--- config.mk ---
export PLATFORM = asap7
export DESIGN_NAME = point_set_gen
export DESIGN_NICKNAME = d
export VERILOG_FILES = /design/src/rtl/point_set_gen.sv
export SDC_FILE = /design/constraint.sdc
export NUM_CORES = 1
export LEC_CHECK = 0
export ABC_AREA = 1
export BUFFER_PORTS_ARGS = -buffer_cell BUFx2_ASAP7_75t_R
export CAP_MARGIN = 30
export CORE_MARGIN = 1.2
export CORE_UTILIZATION = 60
export CORNER = BC
export CTS_BUF_LIST = BUFx4_ASAP7_75t_R BUFx8_ASAP7_75t_R
export CTS_CLUSTER_DIAMETER = 10
export DETAILED_ROUTE_END_ITERATION = 10
export PLACE_DENSITY = 0.8
export SYNTH_ARGS = -nofsm -noshare
export SYNTH_HDL_FRONTEND = slang
export SYNTH_SLANG_ARGS = --single-unit
--- constraint.sdc ---
# times in ps, capacitances in fF
create_clock -name clk -period 405 [get_ports clk]
set_input_delay 40.5 -clock clk [delete_from_list [all_inputs] [get_ports clk]]
set_output_delay 40.5 -clock clk [all_outputs]
set_load 2 [all_outputs]
--- src/rtl/point_set_gen.sv ---
// Random 2-D point set generator: fills an internal point memory with
// xorshift32-drawn (x, y) pairs bounded to an X_MAX x Y_MAX canvas by rejection.
module point_set_gen #(
  parameter int          N_POINTS = 64,
  parameter int          ADDR_W   = 6,
  parameter int          COORD_W  = 10,
  parameter int          X_MAX    = 640,
  parameter int          Y_MAX    = 480,
  parameter logic [31:0] DEF_SEED = 32'h2463534A
) (
  input  logic               clk,
  input  logic               rst,
  input  logic               start,
  input  logic               seed_load,
  input  logic [31:0]        seed_in,
  output logic               busy,
  output logic               done,
  output logic [ADDR_W:0]    points_valid,
  output logic [15:0]        reject_cnt,
  input  logic [ADDR_W-1:0]  rd_addr,
  output logic [COORD_W-1:0] rd_x,
  output logic [COORD_W-1:0] rd_y
);

  typedef enum logic [1:0] {IDLE, GEN_X, GEN_Y, DONE} state_t;

  // Bounds widened by one bit so X_MAX/Y_MAX == 2**COORD_W stay representable.
  localparam logic [COORD_W:0]  X_LIM    = (COORD_W+1)'(X_MAX);
  localparam logic [COORD_W:0]  Y_LIM    = (COORD_W+1)'(Y_MAX);
  localparam logic [ADDR_W-1:0] LAST_IDX = ADDR_W'(N_POINTS - 1);
  localparam logic [ADDR_W:0]   N_LIM    = (ADDR_W+1)'(N_POINTS);
  localparam logic [ADDR_W:0]   PV_ONE   = (ADDR_W+1)'(1);
  localparam logic [ADDR_W-1:0] IDX_ONE  = ADDR_W'(1);

  state_t              state;
  logic [31:0]         rng;
  logic [31:0]         rng_next;
  logic [ADDR_W-1:0]   idx;
  logic [COORD_W-1:0]  x_hold;
  logic [COORD_W-1:0]  d;
  logic                x_ok;
  logic                y_ok;
  logic                wr_en;
  logic                rd_in_range;

  logic [COORD_W-1:0]  mem_x [N_POINTS];
  logic [COORD_W-1:0]  mem_y [N_POINTS];

  always_comb begin
    rng_next = rng;
    rng_next = rng_next ^ (rng_next << 13);
    rng_next = rng_next ^ (rng_next >> 17);
    rng_next = rng_next ^ (rng_next << 5);
  end

  assign d           = rng_next[COORD_W-1:0];
  assign x_ok        = {1'b0, d} < X_LIM;
  assign y_ok        = {1'b0, d} < Y_LIM;
  assign wr_en       = (state == GEN_Y) && y_ok;
  assign rd_in_range = {1'b0, rd_addr} < N_LIM;

  always_ff @(posedge clk or posedge rst) begin
    if (rst) begin
      state        <= IDLE;
      rng          <= DEF_SEED;
      idx          <= '0;
      x_hold       <= '0;
      busy         <= 1'b0;
      done         <= 1'b0;
      points_valid <= '0;
      reject_cnt   <= '0;
    end else begin
      case (state)
        IDLE, DONE: begin
          if (start) begin
            if (seed_load) rng <= (seed_in == 32'd0) ? DEF_SEED : seed_in;
            idx          <= '0;
            points_valid <= '0;
            reject_cnt   <= '0;
            done         <= 1'b0;
            busy         <= 1'b1;
            state        <= GEN_X;
          end
        end
        GEN_X: begin
          rng <= rng_next;
          if (x_ok) begin
            x_hold <= d;
            state  <= GEN_Y;
          end else if (reject_cnt != 16'hFFFF) begin
            reject_cnt <= reject_cnt + 16'd1;
          end
        end
        GEN_Y: begin
          rng <= rng_next;
          if (y_ok) begin
            points_valid <= {1'b0, idx} + PV_ONE;
            if (idx == LAST_IDX) begin
              busy  <= 1'b0;
              done  <= 1'b1;
              state <= DONE;
            end else begin
              idx   <= idx + IDX_ONE;
              state <= GEN_X;
            end
          end else if (reject_cnt != 16'hFFFF) begin
            reject_cnt <= reject_cnt + 16'd1;
          end
        end
        default: state <= IDLE;
      endcase
    end
  end

  // Point memory is deliberately left out of reset so it maps onto block RAM.
  always_ff @(posedge clk) begin
    if (wr_en) begin
      mem_x[idx] <= x_hold;
      mem_y[idx] <= d;
    end
  end

  always_ff @(posedge clk or posedge rst) begin
    if (rst) begin
      rd_x <= '0;
      rd_y <= '0;
    end else begin
      rd_x <= rd_in_range ? mem_x[rd_addr] : '0;
      rd_y <= rd_in_range ? mem_y[rd_addr] : '0;
    end
  end

endmodule

==> After elaboration in Yosys (flattened, before gate mapping) <==
Memories as Yosys holds them, arrays and structs flattened. A register that Yosys moved wholly into a read port is not among the register bits.
Cells that the tools add are included.
{ "word_totals": {"register_bits": 75, "latch_bits": 0, "mem_bits_rw": 1280, "rom_bits": 0, "input_bits": 42, "output_inout_bits": 45, "wordCells": 75, "n_memories": 2} }
{ "op_classes": {"addsub": 3, "multipliers": 0, "div": 0, "order_cmp": 2, "n_eq_ne": 13, "n_shift": 0, "muxes": 31, "bitwise_logic": 3, "n_reduce_logical": 13} }
{ "memory_table": {"columns": ["memory", "depth", "word_bits", "read_ports", "rd_clocked_by_memory_dff", "wr", "line_no", "source"], "rows": [
  ["mem_x", 64, 10, 1, 1, 1, "46", "logic [COORD_W-1:0] mem_x [N_POINTS];"],
  ["mem_y", 64, 10, 1, 1, 1, "47", "logic [COORD_W-1:0] mem_y [N_POINTS];"]
]} }
{ "op_table": {"columns": ["op", "count"], "rows": [
  ["$mux 32", 3],
  ["$mux 16", 4],
  ["$pmux 32 s2", 1],
  ["$xor 32x32->32", 2],
  ["$pmux 16 s3", 1],
  ["$logic_not 32->1", 1],
  ["$xor 32x15->32", 1],
  ["$mux 6", 3],
  ["$add 16x1->16 const B", 1],
  ["$ne 16x16->1 const B", 1],
  ["$mux 7", 2],
  ["$ne 2x2->1 const B", 7],
  ["$pmux 7 s2", 1],
  ["$pmux 6 s2", 1],
  ["$lt 10x10->1 const B", 1],
  ["$lt 10x9->1 const B", 1],
  ["$reduce_and 3->1", 3],
  ["$mux 1", 8],
  ["$mux 2", 4],
  ["$reduce_and 4->1", 2],
  ["$add 6x1->7 const B", 1],
  ["$add 6x1->6 const B", 1],
  ["$eq 6x6->1 const B", 1],
  ["$pmux 2 s3", 1],
  ["9 further kinds", 13]
]} }

==> Longest topological paths before layout <==
Gate-level depths: netlist of run 1.
{ "depth": {"ltp_word": 7, "ltp_mapped": 12, "mapped_depth_nobuf": 11} }

==> Worst setup path before layout of run 1 <==
OpenSTA, ideal clock, no wires.
{ "synth_timing": {"path_kind": "reg2reg", "startpoint": "register rng[17]", "endpoint": "memory mem_x[40][0]", "setup_ps": 15.3, "arrival_time_ps": 279.9, "required_time_ps": 389.7, "path_slack_ps": 109.8, "stages_incl_launch_ff": 12, "n_path_buf": 3, "synth_period_minus_slack_ps": 295.2, "cell_sequence": "DFFASRHQNx1 > XOR2x2 > XOR2x2 > XNOR2x2 > NOR2x1 > AOI21x1 > BUFx6f > NAND3x1 > BUFx2 > BUFx2 > OAI21x1 > NAND2x1"} }
{ "synth_via": {"elab_chain_cells": 7} }
{ "synth_lines": {"columns": ["element", "line_no", "source"], "rows": [
  ["start, declared", "36", "logic [31:0] rng;"],
  ["start signal, assigned", "76", "if (seed_load) rng <= (seed_in == 32'd0) ? DEF_SEED : seed_in;"],
  ["start signal, assigned", "86", "rng <= rng_next;"],
  ["start signal, assigned", "95", "rng <= rng_next;"],
  ["$xor 32x32->32", "51", "rng_next = rng_next ^ (rng_next << 13);"],
  ["$xor 32x15->32", "52", "rng_next = rng_next ^ (rng_next >> 17);"],
  ["$xor 32x32->32", "53", "rng_next = rng_next ^ (rng_next << 5);"],
  ["$lt 10x9->1", "58", "assign y_ok = {1'b0, d} < Y_LIM;"],
  ["$logic_and 1x1->1", "59", "assign wr_en = (state == GEN_Y) && y_ok;"],
  ["$mux 1", "117", "if (wr_en) begin"],
  ["$mux 1 (not written as such)", "118", "mem_x[idx] <= x_hold;"],
  ["end, declared", "46", null]
]} }
No other way between the ends.

==> Final worst setup path of run 1 <==
{ "layout_timing": {"startpoint": "register state[0]", "endpoint": "register rng[22]"} }
{ "layout_via": {"elab_chain_cells": 4, "word_cells_on_any_way": 10, "classes_between": "eq/ne (5); mux (1); reduce/logical (4)"} }
{ "layout_lines": {"columns": ["element", "line_no", "source"], "rows": [
  ["start, declared", "35", "state_t state;"],
  ["start signal, assigned", "64", "state <= IDLE;"],
  ["start signal, assigned", "82", "state <= GEN_X;"],
  ["start signal, assigned", "89", "state <= GEN_Y;"],
  ["$eq 2x2->1 or $logic_not 2->1 (tied branches)", "73", "case (state)"],
  ["$reduce_or 2->1", "73", null],
  ["$ne 2x2->1 (no source line)", null, null],
  ["$reduce_and 2->1 (no source line)", null, null]
]} }
Several ways; a longest one is shown, not always the timed one.
A chain may end at the register's enable or synchronous reset.

==> flow_metrics.tcl, run 1 <==
set metrics [dict create \
    grt_pass1_wl_um 45000 \
    start_kind "flip-flop" \
    die_area_um2 2280 \
    dr.pass1.iters 7 \
    htree_levels 4 \
    diodes 0 \
    grt_usage_pct 15.6 \
    viasPerCell 8.52 \
    numClockSinks 1375 \
    synthFlopType "DFFHQNx1" \
    timing.final.max_slew_violations 7 \
    hold_class "input port to flip-flop" \
    cts_setup_buffers 0 \
    synth-async-reset-ratio_pct 6.91 \
    initial_core_util_pct 60.4 \
    finalWeightedCongestion 0.589 \
    crit_fanout 46 \
    areaGrowthSynthToFinish_pct 4.34 \
    first_iter_violations 1897 \
    r2r_cells 8 \
    cts_tree "built" \
    worstSetupEndpointType "flip-flop" \
    cts_max_path_buffers 3 \
    netlist_instances 9811 \
    fin_worst_skew_ps 7.79 \
    fin_crit_sh_pct 93.6 \
    p_per_area_nw_per_um2 15700 \
    r2r_slack_ps 26 \
    die_h_um 47.7 \
    ir_drop_v 0.0221 \
    rr_endpoint "rng[22]" \
    status "complete, but fails checks" \
    cts.clk_slew.worst_paths_ps 13 \
    rows 167 \
    clock_latency_ps 89 \
    pre_cts_ws_ps 23.1 \
    cts_made_buffers 160 \
    required_ps 473 \
    leakage_uw 0.821 \
    final_core_util_pct 63.0 \
    drive_above_1_share_pct 15.5 \
    root_buffer "BUFx8" \
    dp_hpwl_um 17800 \
    chipWidth_um 47.7 \
    hold_end "rd_x[1]" \
    hold_viol 0 \
    worstHoldPathCells 5 \
    timing_worst_setup_path_type "flip-flop to flip-flop" \
    wl_per_cell_um 2.93 \
    drv_cap 0 \
    yosysWarnings 1 \
    grt-ovfl-total 0 \
    most-common-layout-cells "OAI21x1 (1396), NAND2x1 (1346), INVx1 (1299), DFFHQNx1 (1280), NAND3x1 (1198)" \
    arrival_ps 447 \
    rsz0062_at_grt "no" \
    drtAntennaViolNets 0 \
    worstHoldStart "rd_addr[4]" \
    worstReg2RegStart "state[0]" \
    violations "slew limit" \
    max_slew_margin_pct -2.84 \
    nets 9787 \
    ioPinCount 87 \
    seq_area_frac_synth_pct 33.2 \
    ys_seq_elements 1375 \
    worst_slew_pin_slew_ps 329 \
    synth_cell_types 31 \
    io_buffers 86 \
    core-area_um2 2040 \
    tns_ps 0 \
    worst_slack_ps 25.8 \
    avgSynthCellArea_um2 0.126 \
    totalWireLength_um 30100 \
    fin_crit_ps 379 \
    grt_max_degree 99 \
    vias 87600 \
    setup_viol 0 \
    drc_errors 0 \
    mostFrequentLayoutCell "OAI21x1" \
    grt_pass1_vias 78800 \
    syn_area_um2 1230 \
    max_freq_mhz 2640 \
]
-- synth_stat cells (all sizes together) (6+ instances only) --
library cell | count | area, um2
OAI21 | 1396 | 163
NAND2 | 1346 | 118
INV | 1327 | 58.4
DFFHQN | 1280 | 373
NAND3 | 1206 | 193
AO21 | 970 | 84.9
BUF | 957 | 73.7
OA21 | 359 | 36.6
NOR2 | 307 | 26.9
AOI21 | 160 | 18.7
AND2 | 137 | 12.0
OAI22 | 116 | 16.9
DFFASRHQN | 95 | 36.0
AND3 | 49 | 4.29
XOR2 | 48 | 7.70
XNOR2 | 17 | 2.73
OR4 | 12 | 1.22
NOR3 | 8 | 2.33
AO32 | 7 | 0.816
AOI22 | 6 | 0.875
-- through the flow --
stage	instances	instance area [um2]	hold slack (ps)	power [uW]
after detailed placement	9890	1230	33.2	15500
final	10300	1290	13.9	20200
after floorplan	9905	1240	32.0	14500
after CTS	10300	1280	0.536	19900
after global routing	10300	1290	7.26	20500
after global placement	9889	1230	32.8	15400
-- layout make-up --
type	instances	area, um2
clock buffer	258	40.2
clock inverter	21	2.48
fill	9739	755
inverter	1327	59.0
multi-input combinational	6151	693
sequential	1375	409
tap	418	12.2
tie	95	4.16
timing repair buffer	635	65.6
-- cell families (layout without fill, tap and decap cells) --
kind of cell / count (synthesis) / after routing / share of synthesized area (%)
buffers and inverters: 2284 / 2241 / 10.7
other: 1 / 95 / 0.00355
DFF: 1375 / 1375 / 33.2
and+or+nand+nor: 3067 / 3067 / 29.1
xor gates and xnor gates: 65 / 65 / 0.846
AOI/OAI and AO/OA: 3019 / 3019 / 26.2
-- registers in the layout (all words and copies together) (netlist names) --
name	cells
mem_x	640
mem_y	640
rng	32
reject_cnt	16
rd_x	10
rd_y	10
x_hold	10
points_valid	7
idx	6
state	2
busy	1
done	1
-- worst max-delay path, cell delays in order, from the launching register on --
cell	delay, ps
DFFASRHQNx1	48
INVx1	16
NOR2x1	15
BUFx3	39
NOR2x1	58
INVx3	59
NOR2x1	59
AO21x1	31
OAI21x1	6
-- worst max-delay path by stage --
stage	startpoint	end	slack, ps	cells after the start
3_3_place_gp	state[0]	rng[22]	25	8
6_report	state[0]	rng[22]	26	8
3_5_place_dp	state[0]	rng[22]	23	8
4_1_cts	state[0]	rng[22]	18	8
5_1_grt	state[0]	rng[22]	17	8
2_1_floorplan	rst	rng[12]	102	1
-- where the power goes --
part	internal, uW	switching [uW]
sequential	5500	166
clock	2530	1950
combinational	2500	7560
total	10500	9680
-- repair_timing --
| action | 4_1_cts | 5_1_grt |
|---|---|---|
| hold endpoints to repair | 66 | 0 |
| hold buffers | 109 | 0 |
| resized for setup | 0 | 1 |
| endpoints found under the setup margin | 0 | 7 |
-- routing by layer --
layer / vias up / global-route usage, % / wire length, um
M2: 48200 / 36.7 / 9610
M5: 12 / 2.39 / 643
M6: 4 / 0 / 11
M1: 31500 / - / -
M3: 7273 / 32.8 / 15100
M4: 592 / 3.68 / 4750
M7: - / 0.0242 / 11
Power figures use the tool's default switching activity.
==> run 2, diff against run 1 <==
CAP_MARGIN = unset   (was 30)
CORE_UTILIZATION = 65   (was 60)
PLACE_DENSITY = 0.85   (was 0.8)
==> flow_metrics.tcl, run 2 (synthesized netlist as in run 1, its figures left out) <==
set metrics [dict create \
    max_freq_mhz 2630 \
    ioPinCount 87 \
    pre_cts_ws_ps 46.7 \
    cts.clk_slew.worst_paths_ps 14 \
    hold_slack_ps 12.9 \
    crit_fanout 31 \
    initial_core_util_pct 65.6 \
    fin_worst_skew_ps 7.78 \
    mostFrequentLayoutCell "OAI21x1" \
    p_per_area_nw_per_um2 15400 \
    required_ps 476 \
    dpl-instance-area_um2 1230 \
    drtAntennaViolNets 0 \
    areaGrowthSynthToFinish_pct 4.12 \
    cts_tree "built" \
    chipWidth_um 45.9 \
    cts_setup_buffers 0 \
    numClockSinks 1375 \
    grt_pass1_vias 79500 \
    hold_class "input port to async pin" \
    hold_viol 0 \
    ir_drop_v 0.0287 \
    totalWireLength_um 29900 \
    first_iter_violations 1800 \
    die_area_um2 2110 \
    wl_per_cell_um 2.92 \
    arrival_ps 451 \
    cts_made_buffers 159 \
    dr.pass1.iters 8 \
    drive_above_1_share_pct 15.5 \
    grt-ovfl-total 0 \
    worstSetupEndpointType "flip-flop" \
    grt_pass1_wl_um 44900 \
    fin_crit_sh_pct 93.7 \
    drc_errors 0 \
    clock_latency_ps 87 \
    tns_ps 0 \
    start_kind "flip-flop" \
    grt_usage_pct 16.7 \
    status "completed" \
    diodes 0 \
    leakage_uw 0.817 \
    timing_worst_setup_path_type "flip-flop to flip-flop" \
    most-common-layout-cells "OAI21x1 (1396), NAND2x1 (1346), INVx1 (1302), DFFHQNx1 (1280), NAND3x1 (1198)" \
    max_slew_margin_pct 17.2 \
    setup_viol 0 \
    grt_max_degree 106 \
    worst_slack_ps 25.3 \
    viasPerCell 8.58 \
    die_h_um 45.9 \
    rsz0062_at_grt "no" \
    cts_max_path_buffers 3 \
    dp_hpwl_um 17700 \
    finalInstanceArea_um2 1280 \
    finalWeightedCongestion 0.583 \
    worst_slew_pin_slew_ps 265 \
    reg.largest.list "mem_x: 640 flops, mem_y: 640 flops, rng: 32 flops" \
    io_buffers 86 \
    htree_levels 4 \
    nets 9788 \
    fin_crit_ps 380 \
    drv_cap 0 \
    root_buffer "BUFx8" \
    rows 160 \
    core-area_um2 1880 \
    timing.final.max_slew_violations 0 \
    vias 88100 \
]
==> run 2: cell count changes in the layout (fill, tap and decap cells not counted), sizes merged <==
cell | previous run | this run
CKINVDC | 3 | 0
BUF | 893 | 902
==> run 2: cell type report <==
class | instances | area, um2
Timing Repair Buffer | 637 | 63.5
Clock buffer | 265 | 41.5
Clock inverter | 18 | 1.20
Multi-Input combinational cell | 6151 | 693
Tap cell | 401 | 11.7
Inverter | 1327 | 59.0
Fill cell | 8691 | 595
Sequential cell | 1375 | 409
Tie cell | 95 | 4.16
==> run 2: power breakdown <==
| part | total (uW) | switching (uW) | internal (uW) |
|---|---|---|---|
| registers | 5670 | 168 | 5500 |
| clock network | 4510 | 1920 | 2600 |
| logic | 9550 | 7280 | 2270 |
| total | 19700 | 9360 | 10400 |
==> run 2: worst paths after layout <==
path	startpoint	end	slack (ps)	cells after the start
max	rng[9]	mem_x[48][6]	25	10
min reg2reg	mem_y[32][9]	mem_y[32][9]	33	1
min in group clk	rd_addr[4]	rd_y[7]	14	4
max in group asynchronous	rst	rng[29]	300	5
max reg2reg	rng[9]	mem_x[48][6]	25	10
min	rst	idx[1]	13	5
==> run 2: critical path: stages (launching register included) <==
cell	delay [ps]
DFFASRHQNx1	50
XOR2x2	35
XOR2x2	31
XNOR2x2	29
NOR2x1	11
AOI21x1	26
BUFx6f	29
NAND3x2	31
BUFx6f	25
OAI21x1	17
NAND2x1	14
==> run 2: timing repair <==
item                      4_1_cts  5_1_grt
hold endpoints to repair       89        0
hold buffers                  111        0
gates resized for setup         0        0
==> run 2: routing by layer <==
layer / wire length (um) / up-vias / share of wire [%] / track usage [%]
M1: - / 31500 / - / -
M7: 16 / - / 0.053 / 0.0602
M6: 32 / 5 / 0.11 / 0.0869
M3: 15300 / 7880 / 51 / 35.8
M4: 4830 / 727 / 16 / 3.61
M2: 9020 / 47900 / 30 / 38.4
M5: 771 / 27 / 2.6 / 2.94
==> run 2: stage by stage <==
stage | utilization, % | power, uW | cells
2_1_floorplan | - | 14500 | 9905
3_3_place_gp | 65.6 | 15100 | 9875
3_5_place_dp | 65.6 | 15200 | 9875
4_1_cts | 68.3 | 19600 | 10300
5_1_grt | 68.3 | 20000 | 10300
6_report | 68.3 | 19700 | 10300
==> run 3, diff against run 2 <==
CORE_UTILIZATION = 35   (was 65)
PLACE_DENSITY = 0.53   (was 0.85)
==> flow_metrics.tcl, run 3 (synthesized netlist as in run 1, its figures left out) <==
set metrics [dict create \
    status "completed" \
    drc_errors 0 \
    chipWidth_um 61.7 \
    drive_above_1_share_pct 16.5 \
    path_cells "XOR2x2 > XOR2x2 > XOR2x2 > NAND2x1 > OAI21x1 > BUFx6f > NOR3x2 > BUFx6f > NAND3x1 > NAND2x1" \
    mostFrequentLayoutCell "OAI21x1" \
    tns_ps 0 \
    nets 9908 \
    die_area_um2 3810 \
    htree_levels 4 \
    die_h_um 61.7 \
    rows 219 \
    dpl-instance-area_um2 1250 \
    worst_slew_pin_slew_ps 320 \
    dr.pass1.iters 4 \
    grt_pass1_vias 78200 \
    diodes 0 \
    path_buf_inv 2 \
    numClockSinks 1375 \
    grt-ovfl-total 0 \
    root_buffer "BUFx8" \
    timing.final.max_slew_violations 0 \
    worstReg2RegStart "rng[10]" \
    totalWireLength_um 35000 \
    cp_common_cell "XOR2x2" \
    wl_per_cell_um 3.29 \
    worstSetupEndpointType "flip-flop" \
    hold_class "input port to flip-flop" \
    ir_drop_v 0.0229 \
    ioPinCount 87 \
    cts.clk_slew.worst_paths_ps 12 \
    r2r_cells 10 \
    io_buffers 86 \
    vias 88100 \
    setup_viol 0 \
    cts_max_path_buffers 4 \
    grt_max_degree 84 \
    crit_fanout 47 \
    max_slew_margin_pct 0.0456 \
    fin_worst_skew_ps 7.90 \
    drtAntennaViolNets 0 \
    cts_made_buffers 178 \
    leakage_uw 0.833 \
    crit_path_top_delay_cell "DFFASRHQNx1" \
    hold_end "rd_x[4]" \
    hold_viol 0 \
    rsz0062_at_grt "no" \
    grt_usage_pct 10.7 \
    rr_endpoint "mem_x[3][1]" \
    setup.worst_path.start "rng[10]" \
    dp_hpwl_um 20700 \
    total_power_uw 20900 \
    clock_latency_ps 98 \
    finalWeightedCongestion 0.558 \
    drv_cap 0 \
    p_per_area_nw_per_um2 16000 \
    timing_worst_setup_path_type "flip-flop to flip-flop" \
    worstHoldStart "rd_addr[3]" \
    fin_crit_sh_pct 93.4 \
    grt_pass1_wl_um 50000 \
    cp_top_family "XOR/XNOR gates" \
    most-common-layout-cells "OAI21x1 (1396), NAND2x1 (1346), INVx1 (1299), DFFHQNx1 (1280), NAND3x1 (1198)" \
    worstHoldPathCells 6 \
    max_stage_delay_ps 50 \
    fin_crit_ps 378 \
    max_freq_mhz 2640 \
    required_ps 494 \
    reg.largest.list "mem_x: 640 flops, mem_y: 640 flops, rng: 32 flops" \
    cp_num_cells 10 \
    dp_cells 10200 \
    fin_cells 10600 \
    r2r_slack_ps 27 \
    start_kind "flip-flop" \
    areaGrowthSynthToFinish_pct 5.88 \
    finalInstanceArea_um2 1300 \
    core-area_um2 3500 \
    viasPerCell 8.28 \
    cts_tree "built" \
    first_iter_violations 1316 \
    initial_core_util_pct 35.2 \
    arrival_ps 467 \
]
run 3: area by class of cell:
type | count | area (um2)
clock inverter | 14 | 0.875
clock buffer | 287 | 45.3
sequential | 1375 | 409
tie | 95 | 4.16
inverter | 1327 | 59.0
multi-input combinational | 6151 | 693
fill | 16600 | 2200
tap | 659 | 19.2
timing repair buffer | 738 | 74.1
run 3: stage by stage:
stage	util, %	hold WS (ps)	setup slack [ps]
2_1_floorplan	-	32.0	102
3_3_place_gp	35.6	32.7	38.3
3_5_place_dp	35.6	33.2	44.3
4_1_cts	37.2	0.0416	18.4
5_1_grt	37.2	4.46	18.9
6_report	37.2	15.5	26.8
run 3: worst register-to-register path, stage delays in order, from the launching register on:
cell and delay, ps:
DFFASRHQNx1 50, XOR2x2 35, XOR2x2 31, XOR2x2 33, NAND2x1 10, OAI21x1 11, BUFx6f 19, NOR3x2 48
BUFx6f 40, NAND3x1 85, NAND2x1 9
run 3: what timing repair did:
item                                   4_1_cts  5_1_grt
setup buffers                                0        0
hold buffers                               148        0
endpoints found under the hold margin       89        0
gates resized for setup                      0        1
setup endpoints to repair                    0        1
run 3: power breakdown:
| group | switching (uW) | leakage (uW) | internal, uW | total (uW) |
|---|---|---|---|---|
| registers | 167 | 0.218 | 5490 | 5660 |
| logic | 7810 | 0.575 | 2600 | 10400 |
| clock network | 2000 | 0.0390 | 2830 | 4830 |
run 3: worst max-delay path by stage:
| stage | endpoint | slack (ps) |
|---|---|---|
| 2_1_floorplan | rng[12] | 102 |
| 3_3_place_gp | rd_x[0] | 38 |
| 3_5_place_dp | rng[22] | 44 |
| 4_1_cts | rng[22] | 18 |
| 5_1_grt | rng[22] | 19 |
| 6_report | mem_x[3][1] | 27 |
run 3: layer usage:
metal | global-route usage [%] | vias to the layer above | wire, um
M1 | - | 31700 | -
M2 | 25.9 | 51500 | 14200
M3 | 22.7 | 4501 | 17600
M4 | 1.55 | 422 | 2660
M5 | 1.27 | 2 | 551
M6 | 0 | 0 | 0
M7 | 0 | - | 0
